<file path="src/rtl/ecc_secded_enc64.sv">
// ecc_secded_enc64
// SEC-DED (72,64) extended-Hamming encoder for the cache data write path.
// The 64 data bits pass straight through and 8 check bits are appended:
//   OUT[63:0]  = IN
//   OUT[70:64] = C6..C0, Hamming check bits over the data positions
//   OUT[71]    = C7, overall parity, so every codeword has even weight
// Data bit i sits at Hamming position p(i). p(i) is the i-th integer in 3..71,
// counting upwards and skipping the powers of two, which are the check-bit
// positions. Check bit Cj covers every data bit whose position has bit j set.
//
// Handshake: this block has none. A new word may be presented every cycle.
// With REGISTER_OUT=0 the codeword follows IN combinationally.
// With REGISTER_OUT=1 the codeword is the encoding of IN as sampled at the
// previous rising clk edge. A reset edge loads the all-zero codeword, which is
// itself a valid codeword.
module ecc_secded_enc64 #(
  parameter bit REGISTER_OUT = 1'b0
) (
  input  logic        clk,
  input  logic        rst,
  input  logic [63:0] IN,
  output logic [71:0] OUT
);

  // Hamming position of each data bit. This is resolved at elaboration time.
  function automatic logic [63:0][6:0] build_pos_map();
    logic [63:0][6:0] map;
    int unsigned      idx;
    map = '0;
    idx = 0;
    for (int unsigned p = 3; p < 72; p++) begin
      if ((p & (p - 1)) != 0) begin
        map[idx[5:0]] = p[6:0];
        idx++;
      end
    end
    return map;
  endfunction

  localparam logic [63:0][6:0] POS_MAP = build_pos_map();

  // One 64-bit coverage mask per Hamming check bit.
  // Bit i of mask j is set when data bit i contributes to Cj.
  function automatic logic [6:0][63:0] build_chk_masks();
    logic [6:0][63:0] m;
    m = '0;
    for (int j = 0; j < 7; j++) begin
      for (int i = 0; i < 64; i++) begin
        m[j][i] = POS_MAP[i][j];
      end
    end
    return m;
  endfunction

  localparam logic [6:0][63:0] CHK_MASK = build_chk_masks();

  logic [6:0]  chk_lo;
  logic        chk_par;
  logic [71:0] code_word;

  // Check bits are computed as parity trees over the masked data.
  // C7 folds in both the data and C0..C6, giving the codeword even weight.
  always_comb begin
    chk_lo = '0;
    for (int j = 0; j < 7; j++) begin
      chk_lo[j] = ^(IN & CHK_MASK[j]);
    end
    chk_par   = (^IN) ^ (^chk_lo);
    code_word = {chk_par, chk_lo, IN};
  end

  generate
    if (REGISTER_OUT) begin : g_reg
      logic [71:0] out_q;
      logic [71:0] out_d;

      // The next-state value is always the fresh encoding.
      // Reset overrides it inside the register.
      always_comb begin
        out_d = code_word;
      end

      // Output register. Reset takes priority over a new word on the same edge.
      always_ff @(posedge clk) begin
        if (rst) begin
          out_q <= '0;
        end else begin
          out_q <= out_d;
        end
      end

      assign OUT = out_q;
    end else begin : g_comb
      // clk and rst are intentionally ignored in the combinational build.
      logic unused_clk_rst;
      assign unused_clk_rst = clk ^ rst;
      assign OUT = code_word;
    end
  endgenerate

endmodule

</file>
<file path="config.mk">
export PLATFORM = ihp-sg13g2
export DESIGN_NAME = ecc_secded_enc64
export DESIGN_NICKNAME = d
export VERILOG_FILES = /design/src/rtl/ecc_secded_enc64.sv
export SDC_FILE = /design/constraint.sdc
export NUM_CORES = 1
export LEC_CHECK = 0
export ABC_AREA = 1
export ABC_CLOCK_PERIOD_IN_PS = 5000
export BUFFER_PORTS_ARGS = -buffer_cell sg13g2_buf_2
export CAP_MARGIN = 20
export CELL_PAD_IN_SITES_DETAIL_PLACEMENT = 2
export CELL_PAD_IN_SITES_GLOBAL_PLACEMENT = 2
export CORE_MARGIN = 17
export CORE_UTILIZATION = 27
export DETAILED_ROUTE_END_ITERATION = 16
export PLACE_DENSITY = 0.87
export SETUP_SLACK_MARGIN = 0.5
export SLEW_MARGIN = 20
export SYNTH_ARGS = -nofsm -noshare
export SYNTH_HDL_FRONTEND = slang
export SYNTH_SLANG_ARGS = --single-unit
export TNS_END_PERCENT = 5
</file>
<file path="constraint.sdc">
create_clock -name vclk -period 5
set_input_delay 1 -clock vclk [all_inputs]
set_output_delay 1 -clock vclk [all_outputs]
set_load 0.005 [all_outputs]
</file>
<file path="ihp-sg13g2_excerpts/config.mk">
# Excerpt of ihp-sg13g2/config.mk
# A value set with ?= is a default, which the design's own settings replace.
export DONT_USE_CELLS += \
sg13g2_lgcp_1 \
sg13g2_sighold \
sg13g2_slgcp_1 \
sg13g2_dfrbp_2
export IO_PLACER_V ?= Metal2
export IO_PLACER_H ?= Metal3
export CORE_MARGIN ?= 17.5
export PLACE_DENSITY ?= 0.65
export MIN_ROUTING_LAYER    ?= Metal2
export MAX_ROUTING_LAYER    ?= Metal5
</file>
<file path="ihp-sg13g2_excerpts/tech.lef">
# Excerpt of ihp-sg13g2/lef/sg13g2_tech.lef
LAYER Metal1
  TYPE ROUTING ;
  DIRECTION HORIZONTAL ;
  PITCH 0.42 ;
  WIDTH 0.16 ;
END Metal1
LAYER Metal2
  TYPE ROUTING ;
  DIRECTION VERTICAL ;
  PITCH 0.48 ;
  WIDTH 0.20 ;
END Metal2
LAYER Metal3
  TYPE ROUTING ;
  DIRECTION HORIZONTAL ;
  PITCH 0.42 ;
  WIDTH 0.20 ;
END Metal3
LAYER Metal4
  TYPE ROUTING ;
  DIRECTION VERTICAL ;
  PITCH 0.48 ;
  WIDTH 0.20 ;
END Metal4
LAYER Metal5
  TYPE ROUTING ;
  DIRECTION HORIZONTAL ;
  PITCH 0.42 ;
  WIDTH 0.20 ;
END Metal5
# Excerpt of ihp-sg13g2/lef/sg13g2_stdcell.lef
SITE CoreSite
  CLASS CORE ;
  SIZE 0.48 BY 3.78 ;
END CoreSite
</file>
<file path="ihp-sg13g2_excerpts/setRC.tcl">
# Excerpt of ihp-sg13g2/setRC.tcl
# kohm/um and pF/um, for estimates until the routed wires are extracted.
set_layer_rc -layer Metal2 -resistance 2.53519E-03 -capacitance 1.69121E-04
set_layer_rc -layer Metal3 -resistance 1.54329E-03 -capacitance 1.82832E-04
set_layer_rc -layer Metal4 -resistance 6.31424E-04 -capacitance 1.66454E-04
set_layer_rc -layer Metal5 -resistance 6.84051E-04 -capacitance 8.57431E-05
set_wire_rc -signal -resistance 2.07259E-03 -capacitance 1.73072E-04
set_wire_rc -clock -resistance 2.48603E-03 -capacitance 1.44812E-04
</file>
<file path="ihp-sg13g2_excerpts/cells.lib">
/* An excerpt, not the whole library; the values are those that the flow read. It holds, for a
   selection of cell families, the type with the most instances after synthesis of run 1. Some cells
   of the worst setup path after synthesis of run 1 are included. Delay tables are given for some
   arcs of that path. The other tables are samples, cut to their first index points. Other cells,
   attributes and tables are omitted. */
/* ihp-sg13g2/lib/sg13g2_stdcell_typ_1p20V_25C.lib */
library (sg13g2_stdcell_typ_1p20V_25C) {
  delay_model : table_lookup;
  capacitive_load_unit (1,pf);
  leakage_power_unit : "1pW";
  time_unit : "1ns";
  voltage_unit : "1V";
  nom_temperature : 25;
  nom_voltage : 1.2;
  operating_conditions (sg13g2_stdcell_typ_1p20V_25C) {
    process : 1;
    temperature : 25;
    voltage : 1.2;
  }
  power_lut_template (POWER_7x7ds1) {
    variable_1 : input_transition_time;
    variable_2 : total_output_net_capacitance;
  }
  lu_table_template (TIMING_DELAY_7x7ds1) {
    variable_1 : input_net_transition;
    variable_2 : total_output_net_capacitance;
  }
  cell (sg13g2_buf_1) {
    area : 7.2576;
    cell_leakage_power : 110.317;
    pin (X) {
      direction : "output";
      function : "A";
      timing () {
        related_pin : "A";
        timing_sense : positive_unate;
        timing_type : combinational;
        cell_rise (TIMING_DELAY_7x7ds1) {
          index_1 ("0.0186, 0.0966, 0.174, 0.3294, 0.6408, 1.263, 2.5074");
          index_2 ("0.001, 0.0234, 0.039, 0.0648, 0.108, 0.18, 0.3");
          values ( \
            "0.0497009, 0.115315, 0.158891, 0.230819, 0.350969, 0.551218, 0.884669", \
            "0.0829743, 0.149228, 0.192875, 0.26469, 0.385024, 0.585176, 0.91895", \
            "0.103788, 0.170779, 0.214343, 0.286279, 0.406452, 0.606907, 0.940268", \
            "0.132908, 0.202704, 0.246186, 0.317797, 0.437829, 0.63809, 0.971759", \
            "0.172056, 0.249008, 0.292117, 0.363637, 0.483223, 0.683356, 1.01661", \
            "0.224761, 0.315172, 0.358203, 0.429152, 0.5489, 0.747993, 1.08054", \
            "0.295565, 0.406667, 0.45348, 0.525325, 0.64542, 0.845755, 1.1786" \
          );
        }
      }
    }
    pin (A) {
      direction : "input";
      capacitance : 0.00226339;
    }
  }
  cell (sg13g2_inv_1) {
    area : 5.4432;
    cell_leakage_power : 63.0032;
    pin (Y) {
      direction : "output";
      function : "!(A)";
    }
    pin (A) {
      direction : "input";
      capacitance : 0.00286745;
    }
  }
  cell (sg13g2_nand2_1) {
    area : 7.2576;
    cell_leakage_power : 81.2456;
    pin (Y) {
      direction : "output";
      function : "!(A*B)";
    }
    pin (A) {
      direction : "input";
      capacitance : 0.00288593;
    }
    pin (B) {
      direction : "input";
      capacitance : 0.00297812;
    }
  }
  cell (sg13g2_nand2_2) {
    area : 10.8864;
    pin (Y) {
      direction : "output";
      function : "!(A*B)";
      timing () {
        related_pin : "A";
        timing_sense : negative_unate;
        timing_type : combinational;
        cell_rise (TIMING_DELAY_7x7ds1) {
          index_1 ("0.0186, 0.0966, 0.174, 0.3294, 0.6408, 1.263, 2.5074");
          index_2 ("0.001, 0.0468, 0.078, 0.1296, 0.216, 0.36, 0.6");
          values ( \
            "0.0204448, 0.0866931, 0.130066, 0.201709, 0.321519, 0.521535, 0.854174", \
            "0.0389719, 0.129352, 0.17423, 0.246253, 0.366263, 0.566894, 0.898911", \
            "0.0479238, 0.162963, 0.213153, 0.287989, 0.408361, 0.608127, 0.94122", \
            "0.0586559, 0.215349, 0.278572, 0.365618, 0.493871, 0.696396, 1.0294", \
            "0.0700427, 0.290943, 0.376267, 0.490198, 0.644725, 0.866484, 1.20814", \
            "0.0791267, 0.387389, 0.510154, 0.665455, 0.870482, 1.14542, 1.53377", \
            "0.0791996, 0.503868, 0.678895, 0.90381, 1.19155, 1.56492, 2.05927" \
          );
        }
      }
    }
    pin (A) {
      direction : "input";
      capacitance : 0.00559162;
    }
    pin (B) {
      direction : "input";
      capacitance : 0.00571313;
    }
  }
  cell (sg13g2_xnor2_1) {
    area : 14.5152;
    cell_leakage_power : 194.767;
    pin (Y) {
      direction : "output";
      function : "!(A^B)";
      internal_power () {
        related_pin : "B";
        rise_power (POWER_7x7ds1) {
          index_1 ("0.0186, 0.0966");
          index_2 ("0.001, 0.0234");
          values ( \
            "0.00795466, 0.0079216", \
            "0.00761747, 0.00777512" \
          );
        }
      }
    }
    pin (A) {
      direction : "input";
      capacitance : 0.00562179;
    }
    pin (B) {
      direction : "input";
      capacitance : 0.00508831;
    }
  }
}
</file>
# Cells and area after synthesis of run 1, for the excerpt's cell types
synth_cells_by_type:
  columns: ["cell_type", "n", "area_um2"]
  rows:
  - ["xnor2_1", 127, 1843.4]
  - ["nand2_1", 69, 500.8]
  - ["buf_1", 65, 471.7]
  - ["inv_1", 14, 76.2]
  - ["nand2_2", 4, 43.5]
  - ["types not in the excerpt (4)", 58, 711.2]
  - ["all cells", 337, 3646.9]

# Slew, load and delay along the worst setup path after synthesis of run 1
# No wires, ideal clock.
synth_launch:
  path_type: "input to output"
  port_arrival_ns: 1.0000
synth_arcs:
  columns: ["cell_type", "arc", "edge_in_out", "in_slew_ns", "output_load_pF", "arc_delay_ns"]
  rows:
  - ["xnor2_1", "A to Y", "fall to rise", 0.0000, 0.0109, 0.1058]
  - ["xnor2_1", "B to Y", "rise to rise", 0.1180, 0.0166, 0.1814]
  - ["xnor2_1", "A to Y", "rise to rise", 0.1731, 0.0103, 0.1601]
  - ["xnor2_1", "B to Y", "rise to rise", 0.1271, 0.0082, 0.1310]
  - ["xnor2_1", "B to Y", "rise to rise", 0.1122, 0.0116, 0.1473]
  - ["nand2_2", "B to Y", "rise to fall", 0.1350, 0.0055, 0.0760]
  - ["nand2_2", "A to Y", "fall to rise", 0.0420, 0.0130, 0.0453]
  - ["xnor2_1", "B to Y", "rise to rise", 0.0449, 0.0031, 0.0853]
  - ["nand2_1", "B to Y", "rise to fall", 0.0638, 0.0055, 0.0695]
  - ["nand2_2", "A to Y", "fall to rise", 0.0521, 0.0060, 0.0368]
  - ["nand3_1", "C to Y", "rise to fall", 0.0289, 0.0029, 0.0719]
  - ["nand2_1", "B to Y", "fall to rise", 0.0524, 0.0023, 0.0418]
  - ["buf_1", "A to X", "rise to rise", 0.0298, 0.0050, 0.0662]
synth_capture:
  t_arrival_ns: 2.2183
  t_required_ns: 4.0000
  path_slack_ns: 1.7817

==> out/qor.log, run 1 <==
[status] result of the run completed
[sta] final hold slack 2.13 ns
[drt] vias post-DR 1967
[die] core area 13100 µm²
[sta] maximum achievable frequency 0.279 GHz
[sta] Fin Setup TNS 0 ns
[synth] Yosys cell types 9
[cells_and_area] final sequential cell count 0
[worst_hold_path] Worst Min Path Start IN[2]
[die] tap cell count 0
[sta] Relative slew margins 0.902
[cells_and_area] count of antenna diodes in the layout 0
[clock_network] CTS hold repair buffers 0
[pwr] total combinational power 0.000643 W
[sta] hold violation count in the final report 0
[worst_setup_path] endpoint required time on the critical path 4.00 ns
[worst_setup_path] buffering stage count on the worst path with inverters included 2
[worst_setup_path] type of element capturing the critical path output pin
[die] Die Span Y 150 µm
[sta] Slew Limit Fails 0
[pwr] cell internal power dissipation 0.000301 W
[sta] Period Utilization, post-route 0.718
[place] dpl hpwl 10200 µm
[drt] Post-DRT Antenna Nets 0
[cells_and_area] Clock Buffer Count 0
[die] I/O pins 138
[pwr] combinational share of power 0.999
[synth] share of synthesized area occupied by flip-flops and latches 0
[drt] average wire per standard cell 26.2 µm
[synth] total number of yosys warnings 1
[cells_and_area] number of fillers in the final layout 1007
[global_routing] maximum number of pins on one net before global-route repair 7
[global_routing] wire length of the first global-routing pass 16100 µm
[synth] Mean Syn Cell Area 10.8 µm²
[global_routing] number of antenna violations at the first check in global routing 0
[sta] Period minus WS final 3.59 ns
[synth] Post-Synthesis Cells 337
[sta] number of max-fanout violations in the final report 0
[worst_hold_path] hold endpoint OUT[2]
[pwr] group drawing the most power combinational logic
[die] die area 22600 µm²
[worst_hold_path] worst min-delay path category in -> out
[worst_setup_path] worst setup path class in -> out
[global_routing] Total GRT Usage 0.0620
[place] number of buffers inserted by port buffering 136
[worst_setup_path] Critical Path Stages 14
[die] Starting Density 0.278
[sta] transition at the pin with the smallest max-transition slack 0.246 ns
[run] Max-Cap Viols 0
[drt] wirelength, routed 10700 µm
[pwr] peak supply drop 3.78 mV
[clock_network] number of setup buffers added after CTS 0
[pwr] power in sequential cells 0 W
[worst_hold_path] worst hold path depth 2
[worst_setup_path] CP most frequent cell xnor2_1
[clock_network] number of gates given a new drive strength after cts 0
[worst_setup_path] critical path's top delay family XOR/XNOR gates
[drt] number of design rule violations left after detail routing 0
[die] site row count 30
[cells_and_area] fraction of final layout cells sized beyond drive strength 1 0.346
[pwr] sequential share of power 0
[worst_setup_path] Critical Path Max Stage Delay 0.25 ns
[pwr] NetSw 0.000341 W
[cells_and_area] net count reported at finish 476
[worst_setup_path] arrival time of data at the critical path endpoint 2.59 ns
[worst_setup_path] Critical Path, Cell by Cell buf_2 -> xnor2_1 -> xnor2_1 -> xnor2_1 -> xnor2_1 -> nand2_1 -> nand2_1 -> xnor2_1 -> xnor2_1 -> nand2_1 -> nand2_2 -> nand3_1 -> nand2_1 -> buf_2
[drt] TritonRoute pass-1 iters 4
[worst_setup_path] library cell contributing the largest single delay on the critical path xnor2_1
[cells_and_area] footprint of the flip-flops and latches 0 µm²
[place] placer congestion estimate 0.541
[drt] Initial DRC Count 58
[synth] Post-Syn Area 3650 µm²
[worst_setup_path] element type at the critical path start input pin
[synth] Synth Net Count 403
[die] die width 150 µm
[worst_setup_path] maximum fanout along the worst path 4
[sta] RSZ-0062 raised after global routing no
[pwr] power density of the placed cells 146 nW/µm²
[pwr] leakage power 555 nW
[global_routing] via count of the first global-routing pass 2280
[pwr] Net Sw Frac 0.531
[cells_and_area] area growth from synthesis to layout 20.9%
[sta] final number of setup-violating endpoints 0
[global_routing] Overflow after GRT 0
[drt] per-cell via count in the routed design 4.82
[cells in the mapped netlist]
| library cell | instances | area [µm²] |
|---|---|---|
| xor2_1 | 33 | 479 |
| nand2b_2 | 1 | 14.5 |
| xnor2_1 | 127 | 1840 |
| buf_1 | 65 | 472 |
| nand2_2 | 4 | 43.5 |
| nand3_1 | 17 | 154 |
| nand2_1 | 69 | 501 |
| inv_1 | 14 | 76.2 |
| nand2b_1 | 7 | 63.5 |
[worst max path at each step]
stage          slack [ns]    from       to
3_5_place_dp         1.39  IN[40]  OUT[71]
5_1_grt              1.21  IN[40]  OUT[71]
6_report             1.41  IN[40]  OUT[71]
3_3_place_gp         1.45  IN[40]  OUT[71]
2_1_floorplan        1.78  IN[10]  OUT[71]
4_1_cts              1.38  IN[40]  OUT[71]
[routing by layer]
metal   routed length, µm  vias to the layer above  GRT usage
Metal5                  0                        -          0
Metal4                 51                        0          0
Metal3               3660                       15     0.0801
Metal2               6990                      858      0.180
Metal1                  -                     1094          -
[placed cells by master (no fill, tap or decap), drive strengths merged]
master | synthesis | routed
nand2b | 8 | 8
xor2 | 33 | 33
nand3 | 17 | 17
nand2 | 73 | 73
buf | 65 | 136
inv | 14 | 14
xnor2 | 127 | 127
[logic make-up (layout without fill, tap and decap cells)]
group                     Yosys count  after routing  synth area share
xor gates and xnor gates          160            160             0.637
buffers and inverters              79            150             0.150
and+or+nand+nor                    98             98             0.213
[power by group through the flow]
stage	clock network, W	registers (W)	logic (W)
2_1_floorplan	0	0	0.000467
3_3_place_gp	0	0	0.000630
3_5_place_dp	0	0	0.000656
4_1_cts	0	0	0.000658
5_1_grt	0	0	0.000725
[metrics by stage]
| step | util | instance area, µm² | setup WS (ns) | instances | total power [W] |
|---|---|---|---|---|---|
| after floorplan | - | 3650 | 1.78 | 337 | 0.000467 |
| after global placement | 0.336 | 4410 | 1.45 | 408 | 0.000630 |
| after detailed placement | 0.336 | 4410 | 1.39 | 408 | 0.000656 |
| after CTS | 0.336 | 4410 | 1.38 | 408 | 0.000658 |
| after global routing | 0.336 | 4410 | 1.21 | 408 | 0.000725 |
| final | 0.336 | 4410 | 1.41 | 408 | 0.000643 |
[final cells by class]
cell class	instances	area, µm²	area share
inverters	14	76.2	0.0173
repair buffers	136	1230	0.280
multi-input cells	258	3100	0.703
No activity file was read; power rests on OpenSTA's default activity.
==> inputs of run 2 (changes only) <==
--- a/config.mk
+++ b/config.mk
@@ -5,16 +5,16 @@
 export SDC_FILE = /design/constraint.sdc
 export NUM_CORES = 1
 export LEC_CHECK = 0
-export ABC_AREA = 1
-export ABC_CLOCK_PERIOD_IN_PS = 5000
+export ABC_AREA = 0
+export ABC_CLOCK_PERIOD_IN_PS = 3700
 export BUFFER_PORTS_ARGS = -buffer_cell sg13g2_buf_2
 export CAP_MARGIN = 20
 export CELL_PAD_IN_SITES_DETAIL_PLACEMENT = 2
 export CELL_PAD_IN_SITES_GLOBAL_PLACEMENT = 2
 export CORE_MARGIN = 17
-export CORE_UTILIZATION = 27
+export CORE_UTILIZATION = 21
 export DETAILED_ROUTE_END_ITERATION = 16
-export PLACE_DENSITY = 0.87
+export PLACE_DENSITY = 0.82
 export SETUP_SLACK_MARGIN = 0.5
 export SLEW_MARGIN = 20
 export SYNTH_ARGS = -nofsm -noshare
==> constraint.sdc (replaced) <==
create_clock -name vclk -period 3.7
set_input_delay 0.74 -clock vclk [all_inputs]
set_output_delay 0.74 -clock vclk [all_outputs]
set_load 0.005 [all_outputs]
==> out/qor.log, run 2 <==
[sta] Slew Limit Fails 0
[sta] Relative slew margins 0.918
[die] Die Span Y 140 µm
[worst_setup_path] type of element capturing the critical path output pin
[clock_network] number of setup buffers added after CTS 0
[clock_network] number of gates given a new drive strength after cts 0
[cells_and_area] Clock Buffer Count 0
[pwr] group drawing the most power combinational logic
[drt] Post-DRT Antenna Nets 0
[pwr] combinational share of power 0.999
[sta] maximum achievable frequency 0.341 GHz
[clock_network] CTS hold repair buffers 0
[global_routing] via count of the first global-routing pass 1456
[die] die width 140 µm
[synth] share of synthesized area occupied by flip-flops and latches 0
[place] number of buffers inserted by port buffering 136
[worst_setup_path] buffering stage count on the worst path with inverters included 2
[cells_and_area] fin cells 266
[drt] TritonRoute pass-1 iters 2
[sta] transition at the pin with the smallest max-transition slack 0.204 ns
[cells_and_area] final sequential cell count 0
[sta] Period Utilization, post-route 0.793
[cells_and_area] count of antenna diodes in the layout 0
[drt] post-route Metal2 wirelength 4350 µm
[pwr] Net Sw Frac 0.461
[die] core area 10800 µm²
[cells_and_area] net count reported at finish 334
[cells_and_area] fraction of final layout cells sized beyond drive strength 1 0.511
[drt] routed length on Metal3 3470 µm
[worst_setup_path] Critical Path Max Stage Delay 0.23 ns
[cells_and_area] final core utilization 0.290
[cells_and_area] commonest cells after routing, fill and taps aside 136 x buf_2, 114 x xnor2_1, 16 x xor2_1
[drt] Initial DRC Count 39
[synth] leading area contributor after synthesis xnor2_1
[worst_hold_path] worst min-delay path category in -> out
[synth] Post-Syn Area 2360 µm²
[synth] most instantiated cells after synthesis 114 x xnor2_1, 65 x buf_1, 16 x xor2_1
[cells_and_area] number of fillers in the final layout 823
[sta] RSZ-0062 raised after global routing no
[cells_and_area] area of the multi-input gates 1890 µm²
[drt] per-cell via count in the routed design 4.38
[place] Cell Count Post-Placement 266
[die] I/O pins 138
[run] Max-Cap Viols 0
[synth] total number of yosys warnings 1
[drt] Metal4 WL 0 µm
[global_routing] Overflow after GRT 0
[worst_setup_path] worst setup path class in -> out
[pwr] power in sequential cells 0 W
[place] placer congestion estimate 0.579
[pwr] leakage power 486 nW
[synth] most repeated cell in the gate-level netlist after synthesis xnor2_1
[drt] average wire per standard cell 29.4 µm
[cells_and_area] footprint of the flip-flops and latches 0 µm²
[die] die area 19600 µm²
[synth] Post-Synthesis Cells 195
[drt] vias post-DR 1166
[pwr] power density of the placed cells 207 nW/µm²
[synth] Yosys cell types 3
[global_routing] maximum number of pins on one net before global-route repair 4
[worst_setup_path] arrival time of data at the critical path endpoint 2.19 ns
[pwr] cell internal power dissipation 0.000347 W
[pwr] NetSw 0.000297 W
[place] dpl hpwl 7500 µm
[cells_and_area] area growth from synthesis to layout 32.3%
[pwr] sequential share of power 0
[die] tap cell count 0
[worst_setup_path] library cell contributing the largest single delay on the critical path xor2_1
[cells_and_area] most common cell after layout, fill and taps aside buf_2
[synth] synth top area cells xnor2_1 70%, buf_1 20%, xor2_1 9.8%
[worst_setup_path] CP most frequent cell xnor2_1
[global_routing] wire length of the first global-routing pass 11300 µm
[synth] Synth Net Count 261
[pwr] peak supply drop 7.19 mV
[die] site row count 27
[sta] number of max-fanout violations in the final report 0
[pwr] total combinational power 0.000644 W
[drt] wirelength, routed 7810 µm
[sta] Fin Setup TNS 0 ns
[status] result of the run completed
[sta] final number of setup-violating endpoints 0
[sta] final hold slack 1.61 ns
[drt] number of design rule violations left after detail routing 0
[worst_setup_path] element type at the critical path start input pin
[worst_setup_path] endpoint required time on the critical path 2.96 ns
[worst_setup_path] Critical Path, Cell by Cell buf_2 -> xor2_1 -> xnor2_1 -> xnor2_1 -> xnor2_1 -> xor2_1 -> xnor2_1 -> xnor2_1 -> xnor2_1 -> xnor2_1 -> buf_2
[worst_setup_path] maximum fanout along the worst path 3
[global_routing] number of antenna violations at the first check in global routing 0
[worst_setup_path] critical path's top delay family XOR/XNOR gates
[sta] hold violation count in the final report 0
[synth] Mean Syn Cell Area 12.1 µm²
[die] Starting Density 0.219
[global_routing] Total GRT Usage 0.0520
[synth] area share of the leading cell type in the synthesized netlist 0.702
[sta] Period minus WS final 2.93 ns
-- run 2: cells by family (layout without fill, tap and decap cells) --
logic type / count (synthesis) / in the layout / synth area share
XOR/XNOR: 130 / 130 / 0.800
buffers and inverters: 65 / 136 / 0.200
-- run 2: final timing paths --
| path | start | endpoint | cells after the start |
|---|---|---|---|
| hold / removal | IN[16] | OUT[16] | 2 |
| setup / recovery | IN[52] | OUT[71] | 11 |
-- run 2: metrics by stage --
stage,worst slack [ns],cell area (µm²),total power [W]
CTS,0.761,3120,0.000659
detailed placement,0.762,3120,0.000655
global placement,0.769,3120,0.000648
global route,0.615,3120,0.000713
finish,0.767,3120,0.000645
floorplan,1.03,2360,0.000426
-- run 2: final cells by class --
type                            instances  area share
Multi-Input combinational cell        130       0.605
Timing Repair Buffer                  136       0.395
-- run 2: routing by layer --
metal | up-vias | GRT usage | share of wire
Metal4 | 0 | 0 | 0
Metal3 | 0 | 0.0827 | 0.44
Metal2 | 501 | 0.131 | 0.56
Metal5 | - | 0 | 0
Metal1 | 665 | - | -
-- run 2: power by group through the flow --
stage                     clock, W  combinational [W]  sequential, W
after floorplan                  0           0.000426              0
after global placement           0           0.000648              0
after detailed placement         0           0.000655              0
after CTS                        0           0.000659              0
after global routing             0           0.000713              0
==> inputs of run 3 (changes only) <==
--- a/config.mk
+++ b/config.mk
@@ -5,16 +5,16 @@
 export SDC_FILE = /design/constraint.sdc
 export NUM_CORES = 1
 export LEC_CHECK = 0
-export ABC_AREA = 0
-export ABC_CLOCK_PERIOD_IN_PS = 3700
+export ABC_AREA = 1
+export ABC_CLOCK_PERIOD_IN_PS = 2800
 export BUFFER_PORTS_ARGS = -buffer_cell sg13g2_buf_2
 export CAP_MARGIN = 20
 export CELL_PAD_IN_SITES_DETAIL_PLACEMENT = 2
 export CELL_PAD_IN_SITES_GLOBAL_PLACEMENT = 2
 export CORE_MARGIN = 17
-export CORE_UTILIZATION = 21
+export CORE_UTILIZATION = 25
 export DETAILED_ROUTE_END_ITERATION = 16
-export PLACE_DENSITY = 0.82
+export PLACE_DENSITY = 0.81
 export SETUP_SLACK_MARGIN = 0.5
 export SLEW_MARGIN = 20
 export SYNTH_ARGS = -nofsm -noshare
==> constraint.sdc (replaced) <==
create_clock -name vclk -period 2.8
set_input_delay 0.56 -clock vclk [all_inputs]
set_output_delay 0.56 -clock vclk [all_outputs]
set_load 0.005 [all_outputs]
==> out/qor.log, run 3 (synthesis gave the netlist of run 1 again) <==
[worst_setup_path] arrival time of data at the critical path endpoint 2.14 ns
[pwr] group drawing the most power combinational logic
[sta] final number of setup-violating endpoints 0
[drt] Post-DRT Antenna Nets 0
[sta] number of max-fanout violations in the final report 0
[drt] number of design rule violations left after detail routing 0
[cells_and_area] Clock Buffer Count 0
[drt] TritonRoute pass-1 iters 4
[drt] average wire per standard cell 27.3 µm
[place] placer congestion estimate 0.537
[status] result of the run completed
[die] core area 14100 µm²
[run] Max-Cap Viols 0
[cells_and_area] commonest cells after routing, fill and taps aside 129 x buf_2, 127 x xnor2_1, 52 x nand2_1
[die] I/O pins 138
[global_routing] maximum number of pins on one net before global-route repair 7
[drt] wirelength, routed 12100 µm
[sta] transition at the pin with the smallest max-transition slack 0.200 ns
[worst_setup_path] endpoint required time on the critical path 2.24 ns
[drt] Initial DRC Count 69
[die] Die Span Y 155 µm
[die] Starting Density 0.258
[place] placed cell areas 4420 µm²
[sta] RSZ-0062 raised after global routing yes
[global_routing] number of antenna violations at the first check in global routing 0
[global_routing] wire length of the first global-routing pass 16700 µm
[cells_and_area] final sequential cell count 0
[sta] hold violation count in the final report 0
[worst_setup_path] type of element capturing the critical path output pin
[pwr] Net Sw Frac 0.532
[pwr] power density of the placed cells 267 nW/µm²
[cells_and_area] post-route cell area 4980 µm²
[worst_hold_path] worst min-delay path category in -> out
[cells_and_area] net count reported at finish 512
[pwr] cell internal power dissipation 0.000622 W
[sta] final setup margin 0.0981 ns
[cells_and_area] count of antenna diodes in the layout 0
[cells_and_area] area growth from synthesis to layout 36.6%
[pwr] leakage power 587 nW
[global_routing] Total GRT Usage 0.0599
[sta] Period Utilization, post-route 0.965
[worst_setup_path] element type at the critical path start input pin
[cells_and_area] most common cell after layout, fill and taps aside buf_2
[die] site row count 31
[die] tap cell count 0
[pwr] sequential share of power 0
[sta] maximum achievable frequency 0.370 GHz
[worst_hold_path] worst hold path depth 2
[pwr] Tot Pwr 0.00133 W
[drt] per-cell via count in the routed design 4.79
[global_routing] Overflow after GRT 0
[pwr] combinational share of power 1.000
[pwr] total combinational power 0.00133 W
[worst_setup_path] worst setup path class in -> out
[pwr] peak supply drop 11.3 mV
[drt] vias post-DR 2126
[clock_network] CTS hold repair buffers 0
[place] dpl ws 0.0670 ns
[place] dpl hpwl 10000 µm
[die] die area 24000 µm²
[sta] Relative slew margins 0.920
[cells_and_area] footprint of the flip-flops and latches 0 µm²
[global_routing] via count of the first global-routing pass 2311
[pwr] power in sequential cells 0 W
[sta] Slew Limit Fails 0
[pwr] NetSw 0.000706 W
[die] die width 155 µm
[worst_setup_path] maximum fanout along the worst path 3
[sta] Period minus WS final 2.70 ns
[cells_and_area] fraction of final layout cells sized beyond drive strength 1 0.369
[place] number of buffers inserted by port buffering 136
## run 3: per-stage QoR
stage,setup TNS (ns),instances,utilization,hold WS [ns]
finish,0,444,0.353,1.23
global route,-0.0575,444,0.353,1.24
detailed placement,0,409,0.313,1.26
floorplan,0,337,-,1.17
CTS,0,427,0.333,1.24
global placement,0,409,0.313,1.25
## run 3: layout make-up
cell class,count,area (µm²)
multi-input cells,258,3160
inverters,14,78.0
fillers,1073,9140
repair buffers,172,1740
## run 3: what timing repair did
action,in CTS,in global routing
setup endpoints to repair,2,6
resized for setup,17,20
setup buffers,18,17
pin swaps,36,37
## run 3: worst paths after layout
check | from | to | slack, ns
max | IN[16] | OUT[71] | 0.1
min | IN[9] | OUT[9] | 1.23
## run 3: worst max-delay path, cell delays in order
cell and delay, ns:
buf_2 0.06, xor2_1 0.16, xnor2_1 0.20, xnor2_1 0.22, xnor2_1 0.19, xnor2_1 0.17
nand2_2 0.08, nand2_2 0.07, xnor2_1 0.09, nand2_1 0.07, nand2_2 0.05, nand3_1 0.09
nand2_2 0.04, buf_2 0.07
## run 3: power by group through the flow
stage / Clock [W] / Sequential [W] / Combinational, W
3_5_place_dp: 0 / 0 / 0.00119
4_1_cts: 0 / 0 / 0.00124
5_1_grt: 0 / 0 / 0.00147
2_1_floorplan: 0 / 0 / 0.000833
3_3_place_gp: 0 / 0 / 0.00114
## run 3: metal layers
metal / part of all wire / routed length (µm) / global-route usage
Metal5: 0 / 0 / 0
Metal4: 0.0026 / 31 / 0
Metal3: 0.34 / 4130 / 0.0788
Metal2: 0.66 / 7960 / 0.172
